### src/rtl/refrigeracion_pkg.sv
// Shared types and defaults for the cooling controller blocks.
package refrigeracion_pkg;

  // Fan-speed level as produced by the temperature/setpoint comparator.
  typedef logic [1:0] giro_t;

  // Fan drive sequencing states.
  typedef enum logic [1:0] {
    PARADO   = 2'd0,
    ARRANQUE = 2'd1,
    RAMPA    = 2'd2,
    ESTABLE  = 2'd3
  } estado_t;

  // Default target duties for levels 1..3 (level 0 is always duty 0).
  localparam int DUTY_L1_DEF = 85;
  localparam int DUTY_L2_DEF = 170;
  localparam int DUTY_L3_DEF = 255;

endpackage

### src/rtl/pwm_ventilador_base.sv
// PWM time base: prescaler, period counter, registered comparator and
// end-of-period strobe. The counter period is 2^PWM_BITS-1 counts so that a
// duty of all ones gives a constant-high output.
module pwm_base #(
  parameter int PWM_BITS = 8,
  parameter int PRESC    = 50
) (
  input  logic                i_clk,
  input  logic                i_rst_n,
  input  logic [PWM_BITS-1:0] i_duty,
  output logic                o_pwm,
  output logic                o_fin_periodo
);

  localparam int PW = (PRESC > 1) ? $clog2(PRESC) : 1;
  localparam logic [PW-1:0]       PRESC_MAX = PW'(PRESC - 1);
  localparam logic [PWM_BITS-1:0] CNT_MAX   = PWM_BITS'((1 << PWM_BITS) - 2);

  logic [PW-1:0]       r_presc;
  logic [PWM_BITS-1:0] r_cnt;
  logic                r_pwm;
  logic                w_tick;

  assign w_tick        = (r_presc == PRESC_MAX);
  assign o_fin_periodo = w_tick && (r_cnt == CNT_MAX);
  assign o_pwm         = r_pwm;

  // Prescaler: one tick every PRESC clocks.
  always_ff @(posedge i_clk or negedge i_rst_n) begin
    if (!i_rst_n)    r_presc <= '0;
    else if (w_tick) r_presc <= '0;
    else             r_presc <= r_presc + 1'b1;
  end

  // Period counter 0..2^PWM_BITS-2, advancing on each tick.
  always_ff @(posedge i_clk or negedge i_rst_n) begin
    if (!i_rst_n)    r_cnt <= '0;
    else if (w_tick) r_cnt <= (r_cnt == CNT_MAX) ? '0 : r_cnt + 1'b1;
  end

  // Registered compare keeps the motor drive free of combinational glitches.
  always_ff @(posedge i_clk or negedge i_rst_n) begin
    if (!i_rst_n) r_pwm <= 1'b0;
    else          r_pwm <= (r_cnt < i_duty);
  end

endmodule

### src/rtl/pwm_ventilador.sv
// Fan motor driver: synchronizes and debounces the requested level, then
// sequences duty through a start kick and a slew-limited ramp.
module pwm_ventilador
  import refrigeracion_pkg::*;
#(
  parameter int PWM_BITS     = 8,
  parameter int PRESC        = 50,
  parameter int HOLD_PERIODS = 64,
  parameter int KICK_PERIODS = 16,
  parameter int RAMP_STEP    = 4,
  parameter int DUTY_L1      = DUTY_L1_DEF,
  parameter int DUTY_L2      = DUTY_L2_DEF,
  parameter int DUTY_L3      = DUTY_L3_DEF
) (
  input  logic                i_clk,
  input  logic                i_rst_n,
  input  logic [1:0]          i_giro,
  output logic                o_pwm_out,
  output logic [PWM_BITS-1:0] o_duty,
  output logic [1:0]          o_nivel,
  output logic                o_en_rampa
);

  localparam int HW = $clog2(HOLD_PERIODS + 1);
  localparam int KW = (KICK_PERIODS > 1) ? $clog2(KICK_PERIODS) : 1;
  localparam logic [HW-1:0]       HOLD_MAX    = HW'(HOLD_PERIODS);
  localparam logic [HW-1:0]       HOLD_ULTIMO = HW'(HOLD_PERIODS - 1);
  localparam logic [KW-1:0]       KICK_ULTIMO = KW'(KICK_PERIODS - 1);
  localparam logic [PWM_BITS:0]   STEP        = (PWM_BITS + 1)'(RAMP_STEP);
  localparam logic [PWM_BITS-1:0] DUTY_MAX    = '1;

  giro_t               r_giro_s1, r_giro_s2, r_candidato, r_nivel;
  logic [HW-1:0]       r_estab_cnt;
  estado_t             r_estado, w_estado_sig;
  logic [PWM_BITS-1:0] r_duty, w_duty_sig, w_objetivo, w_paso;
  logic [KW-1:0]       r_kick_cnt, w_kick_sig;
  logic                r_en_rampa, w_en_rampa_sig;
  logic                w_fin_periodo;
  logic [PWM_BITS:0]   w_obj_ext, w_duty_ext, w_diff;

  pwm_base #(
    .PWM_BITS (PWM_BITS),
    .PRESC    (PRESC)
  ) u_pwm_base (
    .i_clk         (i_clk),
    .i_rst_n       (i_rst_n),
    .i_duty        (r_duty),
    .o_pwm         (o_pwm_out),
    .o_fin_periodo (w_fin_periodo)
  );

  // Two-flop synchronizer for the asynchronous level request.
  always_ff @(posedge i_clk or negedge i_rst_n) begin
    if (!i_rst_n) begin
      r_giro_s1 <= '0;
      r_giro_s2 <= '0;
    end else begin
      r_giro_s1 <= i_giro;
      r_giro_s2 <= r_giro_s1;
    end
  end

  // Debounce: a candidate must survive HOLD_PERIODS period ends unchanged.
  always_ff @(posedge i_clk or negedge i_rst_n) begin
    if (!i_rst_n) begin
      r_candidato <= '0;
      r_estab_cnt <= '0;
      r_nivel     <= '0;
    end else if (r_giro_s2 != r_candidato) begin
      r_candidato <= r_giro_s2;
      r_estab_cnt <= '0;
    end else if (w_fin_periodo) begin
      if (r_estab_cnt != HOLD_MAX) r_estab_cnt <= r_estab_cnt + 1'b1;
      if (r_estab_cnt >= HOLD_ULTIMO) r_nivel <= r_candidato;
    end
  end

  // Target duty lookup and one slew-limited step toward it (never overshoots).
  always_comb begin
    case (r_nivel)
      2'd1:    w_objetivo = PWM_BITS'(DUTY_L1);
      2'd2:    w_objetivo = PWM_BITS'(DUTY_L2);
      2'd3:    w_objetivo = PWM_BITS'(DUTY_L3);
      default: w_objetivo = '0;
    endcase
    w_obj_ext  = {1'b0, w_objetivo};
    w_duty_ext = {1'b0, r_duty};
    if (w_obj_ext >= w_duty_ext) begin
      w_diff = w_obj_ext - w_duty_ext;
      w_paso = (w_diff > STEP) ? r_duty + STEP[PWM_BITS-1:0] : w_objetivo;
    end else begin
      w_diff = w_duty_ext - w_obj_ext;
      w_paso = (w_diff > STEP) ? r_duty - STEP[PWM_BITS-1:0] : w_objetivo;
    end
  end

  // state    | meaning
  // PARADO   | motor off, duty 0, waiting for a nonzero level
  // ARRANQUE | full-duty kick for KICK_PERIODS periods
  // RAMPA    | duty slewing toward the target by at most RAMP_STEP per period
  // ESTABLE  | duty equals target
  // Next-state logic; everything moves only at period ends, level 0 wins.
  always_comb begin
    w_estado_sig = r_estado;
    w_duty_sig   = r_duty;
    w_kick_sig   = r_kick_cnt;
    if (w_fin_periodo) begin
      if (r_nivel == 2'd0) begin
        w_estado_sig = PARADO;
        w_duty_sig   = '0;
        w_kick_sig   = '0;
      end else begin
        case (r_estado)
          PARADO: begin
            w_estado_sig = ARRANQUE;
            w_duty_sig   = DUTY_MAX;
            w_kick_sig   = '0;
          end
          ARRANQUE: begin
            if (r_kick_cnt == KICK_ULTIMO) begin
              w_duty_sig   = w_paso;
              w_estado_sig = (w_paso == w_objetivo) ? ESTABLE : RAMPA;
            end else begin
              w_kick_sig = r_kick_cnt + 1'b1;
            end
          end
          RAMPA: begin
            w_duty_sig   = w_paso;
            w_estado_sig = (w_paso == w_objetivo) ? ESTABLE : RAMPA;
          end
          ESTABLE: begin
            if (w_objetivo != r_duty) begin
              w_duty_sig   = w_paso;
              w_estado_sig = (w_paso == w_objetivo) ? ESTABLE : RAMPA;
            end
          end
          default: begin
            w_estado_sig = PARADO;
            w_duty_sig   = '0;
          end
        endcase
      end
    end
    w_en_rampa_sig = (w_estado_sig == ARRANQUE) || (w_estado_sig == RAMPA);
  end

  // State, duty, kick counter and ramp flag registers.
  always_ff @(posedge i_clk or negedge i_rst_n) begin
    if (!i_rst_n) begin
      r_estado   <= PARADO;
      r_duty     <= '0;
      r_kick_cnt <= '0;
      r_en_rampa <= 1'b0;
    end else begin
      r_estado   <= w_estado_sig;
      r_duty     <= w_duty_sig;
      r_kick_cnt <= w_kick_sig;
      r_en_rampa <= w_en_rampa_sig;
    end
  end

  assign o_duty     = r_duty;
  assign o_nivel    = r_nivel;
  assign o_en_rampa = r_en_rampa;

endmodule

### config.mk
export PLATFORM = asap7
export DESIGN_NAME = pwm_ventilador
export DESIGN_NICKNAME = d
export VERILOG_FILES = /design/src/rtl/refrigeracion_pkg.sv /design/src/rtl/pwm_ventilador_base.sv /design/src/rtl/pwm_ventilador.sv
export SDC_FILE = /design/constraint.sdc
export NUM_CORES = 1
export LEC_CHECK = 0
export BUFFER_PORTS_ARGS = -buffer_cell BUFx3_ASAP7_75t_R
export CAP_MARGIN = 20
export CORE_MARGIN = 1.2
export CORE_UTILIZATION = 60
export CORNER = BC
export CTS_BUF_LIST = BUFx8_ASAP7_75t_R
export DETAILED_ROUTE_END_ITERATION = 12
export GPL_ROUTABILITY_DRIVEN = 0
export PLACE_DENSITY_LB_ADDON = 0.12
export SLEW_MARGIN = 10
export SYNTH_ARGS = -nofsm -noshare
export SYNTH_HDL_FRONTEND = slang
export SYNTH_SLANG_ARGS = --single-unit
### constraint.sdc
# times in ps, capacitances in fF
create_clock -name i_clk -period 360 [get_ports i_clk]
set_input_delay 36 -clock i_clk [delete_from_list [all_inputs] [get_ports i_clk]]
set_output_delay 36 -clock i_clk [all_outputs]
set_load 10 [all_outputs]
==> run metrics, run 1 <==
outcome=completed; initial core utilization=0.613; pwr dens=4590 nW/µm²; sequential area share after synthesis=0.308; Synth area leader=DFFASRHQNx1; Synth area leaders=DFFASRHQNx1, NAND2x1, OAI21x1, AND2x2, OR3x1; M3 WL=513 µm; Ys Warns=1; global routing's busiest layer=M2; CP Data Arrival Time=369 ps; normalized max-slew margin=0.661; via count=3889; vias in the first global route=3530; ANT nets after route=0; VDD IR max=2.74 mV; crit-path max FO=14; post-placement worst setup slack=30.4 ps; M4 usage=0.0133; Worst EP required=394 ps; crit end category=register; syn avg cell area=0.138 µm²; final slew viol count=0; CTS tree=done; nets=455; clock latency on the worst-skew pair=38 ps; die height=12.0 µm; FP Rows=35; H-tree Lvls=2; DR WL/cell=1.91 µm; grt M3 use=0.173; PortBufs=15; Syn Inst Count=402; Hold Crit Class=in2async; worst reg2reg path endpoint=o_duty[6]; M2 usage=0.207; ratio of cells with drive above 1 in the final layout=0.354; Sink Count=45; CTS Buf Count=5; clock skew=2.50 ps; Setup CP Type=reg2reg; Setup TNS Final=0 ps; Core ar.=90.3 µm²; Post-CTS Resized=0; synthesized flop and latch total=45; Lkg Pwr=37.1 nW; Max Cap Viol=0; final setup fails=0; Tcrit/Tclk final=0.929; 1st-iter DRT viols=116; min Tclk post-route=334 ps; total wire length=999 µm; first-pass GRT wire length=1670 µm; total die area=144 µm²; RSZ-0062 raised after global routing=false; simple-gate area share of the yosys netlist=0.235; largest net degree at the start of global routing=46; Layout area overhead=8.85%; Yosys top cell area share=0.308; die width=12.0 µm; Overflow after GRT=0; Compound-Gate Fraction of Synth Area=0.278; FMAX=2990 MHz; routed length on M2=369 µm; Top FF cell, synth=DFFASRHQNx1; Worst-path clk slew=14 ps; cell count of the worst reg-to-reg path=9; vias per cell=7.45; # diodes=0; # fillers=483; Ports=16; r2r setup slk=26 ps; Startpoint Class=register; Cell Area, Synth=55.4 µm²; post-synthesis xor/xnor area fraction=0.0758; gr usage total=0.0844; Final WS setup=25.5 ps; DR pass1 iterations=4; post-synthesis adder-cell area fraction=0.0213; Synth cell types=44; final hold violations=0; Tightest Pin Transition=108 ps; Routed M4 length=102 µm; CTS Root Cell=BUFx8; largest family of logic cells by synthesized area=compound AO/OA/AOI/OAI gates; worst r2r src=o_nivel[0]; Final HPWL DP=736 µm; Post-synth ARST share=1.00; drt drc=0; clock tree buffer depth=2
==> area by class of cell <==
class	instances	area, µm²	area share
multi-input cells	296	33.8	0.561
flip-flops and latches	45	17.1	0.283
repair buffers	28	2.54	0.0421
well taps	70	2.04	0.0339
tie cells	45	1.97	0.0326
inverters	30	1.40	0.0232
clock buffers	6	1.05	0.0174
clock inverters	2	0.408	0.00677
==> power breakdown <==
part | switching [mW] | total [mW] | internal, mW
Combinational | 0.0100 | 0.0130 | 0.00295
Clock | 0.0695 | 0.149 | 0.0799
Sequential | 0.000782 | 0.114 | 0.114
==> cells in the final DEF, fill, tap and decap left out, types with 3 or more instances in the layout <==
cell,instances
DFFASRHQNx1,45
TIEHIx1,45
NAND2x1,28
INVx1,26
AND2x2,25
OR3x1,24
BUFx3,24
OAI21x1,21
AND3x1,19
AO21x1,18
OA21x2,16
OR2x2,14
XNOR2x2,13
OA211x2,11
XOR2x2,11
NOR2x1,10
OR4x1,9
MAJx2,9
OA31x2,7
AO221x1,7
AO32x1,6
OAI22x1,6
BUFx8,6
AOI211x1,5
AO22x1,5
AOI21x1,5
INVx2,3
AO31x2,3
NOR3x1,3
OA22x2,3
==> worst max-delay path, cell delays in order (launching register included) <==
cell and delay [ps]:
DFFASRHQNx1 75, BUFx3 35, AO22x1 31, AND2x2 23
OR3x1 20, AO221x1 25, OR3x1 47, AO32x1 38
OA31x2 17, AO21x2 16
==> cells in the mapped netlist, types with 3 or more instances <==
cell type and n:
DFFASRHQNx1 45, NAND2x1 28, INVx1 26, AND2x2 25, OR3x1 24, OAI21x1 21
AND3x1 19, AO21x1 18, OA21x2 16, OR2x2 14, XNOR2x2 13, OA211x2 11
XOR2x2 11, BUFx2 10, NOR2x1 10, BUFx3 9, BUFx6f 9, MAJx2 9
OR4x1 9, AO221x1 7, OA31x2 7, AO32x1 6, OAI22x1 6, AO22x1 5
AOI211x1 5, AOI21x1 5, AO31x2 3, INVx2 3, NOR3x1 3, OA22x2 3
==> stage by stage <==
stage / cell area, µm² / hold slack, ps / std cells / power, mW / util
CTS: 60.3 / 6.99 / 522 / 0.279 / 0.667
global placement: 58.7 / 31.0 / 512 / 0.129 / 0.650
detailed placement: 58.7 / 31.6 / 512 / 0.130 / 0.650
global route: 60.3 / 5.38 / 522 / 0.285 / 0.667
finish: 60.3 / 7.25 / 522 / 0.277 / 0.667
floorplan: 57.3 / 19.1 / 446 / 0.125 / -
==> routing by layer <==
metal	up-vias	part of all wire
M1	1473	-
M2	2154	0.37
M3	247	0.51
M4	15	0.10
M5	0	0.015
M6	0	0
M7	-	0
==> worst max path at each step <==
stage,slack (ps),from,to,cells past startpoint
2_1_floorplan,67,o_duty[5],o_duty[4],9
3_3_place_gp,34,o_nivel[0],o_duty[4],9
3_5_place_dp,30,o_nivel[0],o_duty[6],9
4_1_cts,29,o_nivel[0],o_duty[6],9
5_1_grt,19,o_duty[3],o_duty[6],10
6_report,26,o_nivel[0],o_duty[6],9
==> sequential cells by signal, summed over array words and instances, names as in the netlist <==
signal              count
o_en_rampa              1
r_kick_cnt              4
r_giro_s2               2
u_pwm_base.r_cnt        8
u_pwm_base.o_pwm        1
r_giro_s1               2
o_duty                  8
r_estado                2
r_candidato             2
o_nivel                 2
u_pwm_base.r_presc      6
r_estab_cnt             7
==> logic make-up (layout without fill, tap and decap cells) <==
logic type      Yosys count  in the layout
fa+ha+maj                 9              9
xor+xnor                 26             26
simple gates            141            141
flops                    45             45
buf+inv                  60             66
other cells               1             45
compound gates          120            120
==> repair_timing <==
item,CTS,global route
setup buffers,0,0
hold buffers,2,0
endpoints found under the hold margin,2,0
Power figures use the tool's default switching activity.
==> run 2: changes to the inputs <==
--- a/config.mk
+++ b/config.mk
@@ -15,4 +15,5 @@
 export GPL_ROUTABILITY_DRIVEN = 0
 export PLACE_DENSITY_LB_ADDON = 0.12
+export SETUP_SLACK_MARGIN = 40.0
 export SLEW_MARGIN = 10
 export SYNTH_ARGS = -nofsm -noshare
==> constraint.sdc (replaced) <==
# times in ps, capacitances in fF
create_clock -name i_clk -period 360 [get_ports i_clk]
set_input_delay 72 -clock i_clk [delete_from_list [all_inputs] [get_ports i_clk]]
set_output_delay 72 -clock i_clk [all_outputs]
set_load 10 [all_outputs]
==> run 2 against run 1 <==
Effect of this change:
- combinational power decreased by 4%
- wire length increased by 0.90%
- critical path depth increased by 1
- largest cell class unchanged
==> run metrics, run 2 (same netlist as run 1, synthesis figures left out) <==
Lkg Pwr=38.1 nW (was 37.1 nW); Reg power frac=0.413 (about the same); gr usage total=0.0850 (was 0.0844); CP bufs+invs=1 (unchanged); DR WL/cell=1.92 µm (was 1.91 µm); Sw Ratio=0.291 (was 0.290); final hold violations=0 (unchanged); H-tree Lvls=2 (unchanged); FP Rows=35 (unchanged); Tightest Pin Transition=113 ps (was 108 ps); die height=12.0 µm (unchanged); vias in the first global route=3552 (was 3530); RSZ-0062 raised after global routing=false (unchanged); total wire length=1010 µm (was 999 µm); drt drc=0 (unchanged); CTS Hold Bufs=0 (was 2); die width=12.0 µm (unchanged); Final HPWL DP=736 µm (unchanged); normalized max-slew margin=0.647 (was 0.661); final slew viol count=0 (unchanged); vias per cell=7.50 (was 7.45); ANT nets after route=0 (unchanged); routed length on M2=376 µm (was 369 µm); Clk pwr share=0.541 (was 0.540); Max Cap Viol=0 (unchanged); Setup CP Type=reg2reg (unchanged); initial core utilization=0.613 (unchanged); M3 WL=525 µm (was 513 µm); CTS Root Cell=BUFx8 (unchanged); VDD IR max=2.74 mV (about the same); Core ar.=90.3 µm² (unchanged); CP peak stage delay=49 ps (was 75 ps); stages on the worst setup path=10 (was 9); clock latency on the worst-skew pair=38 ps (about the same); nets=459 (was 455); total die area=144 µm² (unchanged); Startpoint Class=register (unchanged); via count=3943 (was 3889); clock tree buffer depth=2 (unchanged); worst hold start=i_giro[1]; CTS Buf Count=5 (unchanged); # diodes=0 (unchanged); 1st-iter DRT viols=118 (was 116); pwr dens=4550 nW/µm² (was 4590 nW/µm²); Setup TNS Final=0 ps (unchanged); power share of the combinational group=0.045 (was 0.047); Ports=16 (unchanged); ratio of cells with drive above 1 in the final layout=0.368 (was 0.354); CP Data Arrival Time=337 ps (was 369 ps); Worst EP required=385 ps (was 394 ps); worst reg2reg path endpoint=o_duty[6] (unchanged); min Tclk post-route=312 ps (was 334 ps); hold_ws=31.3 ps (was 7.25 ps); Overflow after GRT=0 (unchanged); first-pass GRT wire length=1680 µm (was 1670 µm); Routed M4 length=91 µm (was 102 µm); Hold Crit Class=in2reg (was in2async); Top delay family on crit path=compound AO/OA/AOI/OAI gates (unchanged); cell chain of the critical path=BUFx6f, NOR2x1, OAI21x1, NOR2x1, AO221x1, AO221x1, OR4x2, AOI21x1, OA31x2, AO21x2 (was BUFx3, AO22x1, AND2x2, OR3x1, AO221x1, OR3x1, AO32x1, OA31x2, AO21x2); largest net degree at the start of global routing=46 (unchanged); outcome=completed (unchanged); Crit-path slowest cell=DFFASRHQNx1 (unchanged); FMAX=3200 MHz (was 2990 MHz); Layout area overhead=9.63% (was 8.85%); Tcrit/Tclk final=0.867 (was 0.929); Finished Cell Area=60.7 µm² (was 60.3 µm²); Switching Power=0.0805 mW (was 0.0803 mW); cell count of the worst reg-to-reg path=10 (was 9); WHS Endpoint=r_giro_s1[1]; r2r setup slk=48 ps (was 26 ps); crit-path max FO=30 (was 14); final setup fails=0 (unchanged); crit end category=register (unchanged); commonest non-fill, non-tap cells in the layout=DFFASRHQNx1, TIEHIx1, BUFx3 (was DFFASRHQNx1, TIEHIx1, NAND2x1); clock skew=2.61 ps (was 2.50 ps); worst r2r src=o_nivel[1] (was o_nivel[0]); PortBufs=15 (unchanged); DR pass1 iterations=4 (unchanged); Sink Count=45 (unchanged); Int Pwr=0.196 mW (about the same); CTS tree=done (unchanged); hold depth=1; placed cell area=58.7 µm² (unchanged); Worst-path clk slew=14 ps (about the same)
-- run 2: changes by cell type in the layout (fill, tap and decap cells not counted), sizes merged --
cell | before | now
BUF | 34 | 38
-- run 2: cell type report --
| type | count | area [µm²] |
|---|---|---|
| clock buffers | 6 | 1.05 |
| clock inverters | 2 | 0.408 |
| fillers | 476 | 29.6 |
| inverters | 30 | 1.43 |
| multi-input cells | 296 | 33.9 |
| flip-flops and latches | 45 | 17.1 |
| well taps | 70 | 2.04 |
| tie cells | 45 | 1.97 |
| repair buffers | 32 | 2.92 |
-- run 2: repair_timing --
item                                    4_1_cts  5_1_grt
hold endpoints to repair                      0        0
endpoints found under the setup margin        8        8
resized for setup                             1        3
setup buffers                                 5        1
-- run 2: per-stage QoR --
stage	total power, mW	worst slack [ps]	instances	util
after CTS	0.278	40.9	525	0.671
after detailed placement	0.130	30.4	512	0.650
after global placement	0.129	34.2	512	0.650
final	0.277	48.0	526	0.672
after global routing	0.284	41.7	526	0.672
after floorplan	0.125	67.2	446	-
-- run 2: worst max path at each step --
stage	startpoint	end	slack [ps]
global placement	o_nivel[0]	o_duty[4]	34
detailed placement	o_nivel[0]	o_duty[6]	30
floorplan	o_duty[5]	o_duty[4]	67
global route	o_duty[3]	o_duty[4]	42
finish	o_nivel[1]	o_duty[6]	48
CTS	o_duty[5]	o_duty[6]	41
-- run 2: power groups by stage --
stage	Sequential (mW)	Combinational (mW)	Clock, mW
5_1_grt	0.114	0.0135	0.156
3_5_place_dp	0.117	0.0124	0
2_1_floorplan	0.117	0.00744	0
4_1_cts	0.114	0.0124	0.152
6_report	0.114	0.0125	0.150
3_3_place_gp	0.117	0.0123	0
-- run 2: per-layer routing --
metal	track usage	part of all wire
M2	0.208	0.37
M3	0.175	0.52
M4	0.0133	0.090
M5	0.0153	0.015
M6	0	0
M7	0	0
==> run 3: changes to the inputs <==
CORE_MARGIN = 1.5   (was 1.2)
SLEW_MARGIN = 20   (was 10)
==> run 3 against run 2 <==
Effect of this change:
- first-iteration DRC count shrank 17%
- wire length grew 5.9%
- hold slack gained 0.40 ps
- register-to-register slack lost 3 ps
- largest power group unchanged
- highest routed layer unchanged
==> run metrics, run 3 (same netlist as run 1, synthesis figures left out) <==
final slew viol count=0 (unchanged); Power Total=0.255 mW (was 0.277 mW); total wire length=1070 µm (was 1010 µm); VDD IR max=2.14 mV (was 2.74 mV); vias in the first global route=3602 (was 3552); total die area=159 µm² (was 144 µm²); first-pass GRT wire length=1720 µm (was 1680 µm); die height=12.6 µm (was 12.0 µm); Tightest Pin Transition=122 ps (was 113 ps); largest net degree at the start of global routing=46 (unchanged); CP Data Arrival Time=340 ps (was 337 ps); source of the critical timing path=o_nivel[1] (unchanged); Clk pwr share=0.503 (was 0.541); post-route insts no fill=538 (was 526); CTS Root Cell=BUFx8 (unchanged); RSZ-0062 raised after global routing=false (unchanged); Hold Crit Class=in2reg (unchanged); Ports=16 (unchanged); power share of the combinational group=0.049 (was 0.045); initial core utilization=0.613 (unchanged); M3 WL=616 µm (was 525 µm); Reg power frac=0.449 (was 0.413); Startpoint Class=register (unchanged); outcome=completed (unchanged); pwr dens=4140 nW/µm² (was 4550 nW/µm²); worst hold start=i_giro[0] (was i_giro[1]); commonest non-fill, non-tap cells in the layout=DFFASRHQNx1, TIEHIx1, BUFx3 (unchanged); vias per cell=7.38 (was 7.50); Setup CP Type=reg2reg (unchanged); DR pass1 iterations=3 (was 4); CTS Buf Count=5 (unchanged); clock latency on the worst-skew pair=37 ps (was 38 ps); 1st-iter DRT viols=98 (was 118); Sink Count=45 (unchanged); clock tree buffer depth=2 (unchanged); Inst Count DP=516 (was 512); ANT nets after route=0 (unchanged); PortBufs=15 (unchanged); Worst-path clk slew=14 ps (about the same); final setup fails=0 (unchanged); # fillers=506 (was 476); Switching Power=0.0733 mW (was 0.0805 mW); Int Pwr=0.182 mW (was 0.196 mW); Max Cap Viol=0 (unchanged); gr usage total=0.0794 (was 0.0850); Layout area overhead=11.1% (was 9.63%); Tcrit/Tclk final=0.875 (was 0.867); clock skew=2.20 ps (was 2.61 ps); ratio of cells with drive above 1 in the final layout=0.382 (was 0.368); Lkg Pwr=40.1 nW (was 38.1 nW); normalized max-slew margin=0.618 (was 0.647); Final HPWL DP=790 µm (was 736 µm); final hold violations=0 (unchanged); FP Rows=35 (unchanged); crit end category=register (unchanged); worst r2r src=o_nivel[1] (unchanged); CTS tree=done (unchanged); min Tclk post-route=315 ps (was 312 ps); Worst EP required=385 ps (about the same); crit-path max FO=13 (was 30); H-tree Lvls=2 (unchanged); drt drc=0 (unchanged); Routed M4 length=83 µm (was 91 µm); via count=3970 (was 3943); Overflow after GRT=0 (unchanged); # diodes=0 (unchanged); die width=12.6 µm (was 12.0 µm); Sw Ratio=0.287 (was 0.291); hold_ws=31.7 ps (was 31.3 ps); nets=471 (was 459); FMAX=3170 MHz (was 3200 MHz); routed length on M2=353 µm (was 376 µm); Setup TNS Final=0 ps (unchanged); Core ar.=90.3 µm² (unchanged); DR WL/cell=1.98 µm (was 1.92 µm)
## run 3: cell count changes in the layout (fill, tap and decap cells not counted)
cell / change
BUFx6f: +3
NOR2x2: +1
BUFx3: +8
BUFx8: -1
INVx4: -1
BUFx2: +1
INVx1: +2
INVx2: +1
NOR2x1: -1
CKINVDCx5p33: -1
## run 3: metal layers
metal  vias up  track usage  part of all wire
M1        1507            -                 -
M2        2255        0.171              0.33
M3         191        0.182              0.58
M4          17       0.0133             0.078
M5           0       0.0144             0.013
M6           0            0                 0
M7           -            0                 0
## run 3: area by class of cell
type                            instances  area [µm²]  share of cell area
Clock buffer                            5       0.875              0.0142
Clock inverter                          3       0.160             0.00261
Inverter                               30        1.41              0.0230
Multi-Input combinational cell        296        33.9               0.551
Sequential cell                        45        17.1               0.277
Tap cell                               70        2.04              0.0332
Tie cell                               45        1.97              0.0320
Timing Repair Buffer                   44        4.13              0.0670
## run 3: worst paths after layout
check | endpoint | slack (ps) | cells past startpoint
setup / recovery | o_duty[6] | 45 | 10
hold / removal | r_giro_s1[0] | 32 | 1
setup reg to reg | o_duty[6] | 45 | 10
hold reg to reg | r_giro_s2[0] | 32 | 1
max in group asynchronous | o_duty[4] | 285 | 1
min in group asynchronous | u_pwm_base.r_presc[5] | 41 | 1
## run 3: worst max-delay path: stages (launching register included)
cell	delay [ps]
DFFASRHQNx1	53
BUFx6f	22
AND2x2	21
OAI21x1	12
AOI211x1	32
AOI21x1	21
MAJx2	30
OR4x2	44
AOI21x1	17
OA31x2	25
AO21x2	15
## run 3: power groups by stage
stage	sequential (mW)	clock (mW)	combinational [mW]
after floorplan	0.117	0	0.00744
after global placement	0.117	0	0.0123
after detailed placement	0.117	0	0.0123
after CTS	0.114	0.130	0.0123
after global routing	0.114	0.136	0.0134
final	0.114	0.128	0.0124
## run 3: repair_timing
| item | in CTS | in global routing |
|---|---|---|
| endpoints found under the setup margin | 8 | 8 |
| setup buffers | 3 | 10 |
| cloned | 0 | 1 |
| resized for setup | 2 | 2 |
| hold buffers | 0 | 0 |
| pin swaps | 0 | 4 |
## run 3: stage by stage
step                      instance area [µm²]  setup slack, ps  utilization
final                                    61.6             45.0        0.682
after global routing                     61.6             37.5        0.682
after CTS                                60.5             42.4        0.670
after detailed placement                 59.1             25.0        0.654
after global placement                   59.1             27.4        0.654
after floorplan                          57.3             67.2            -
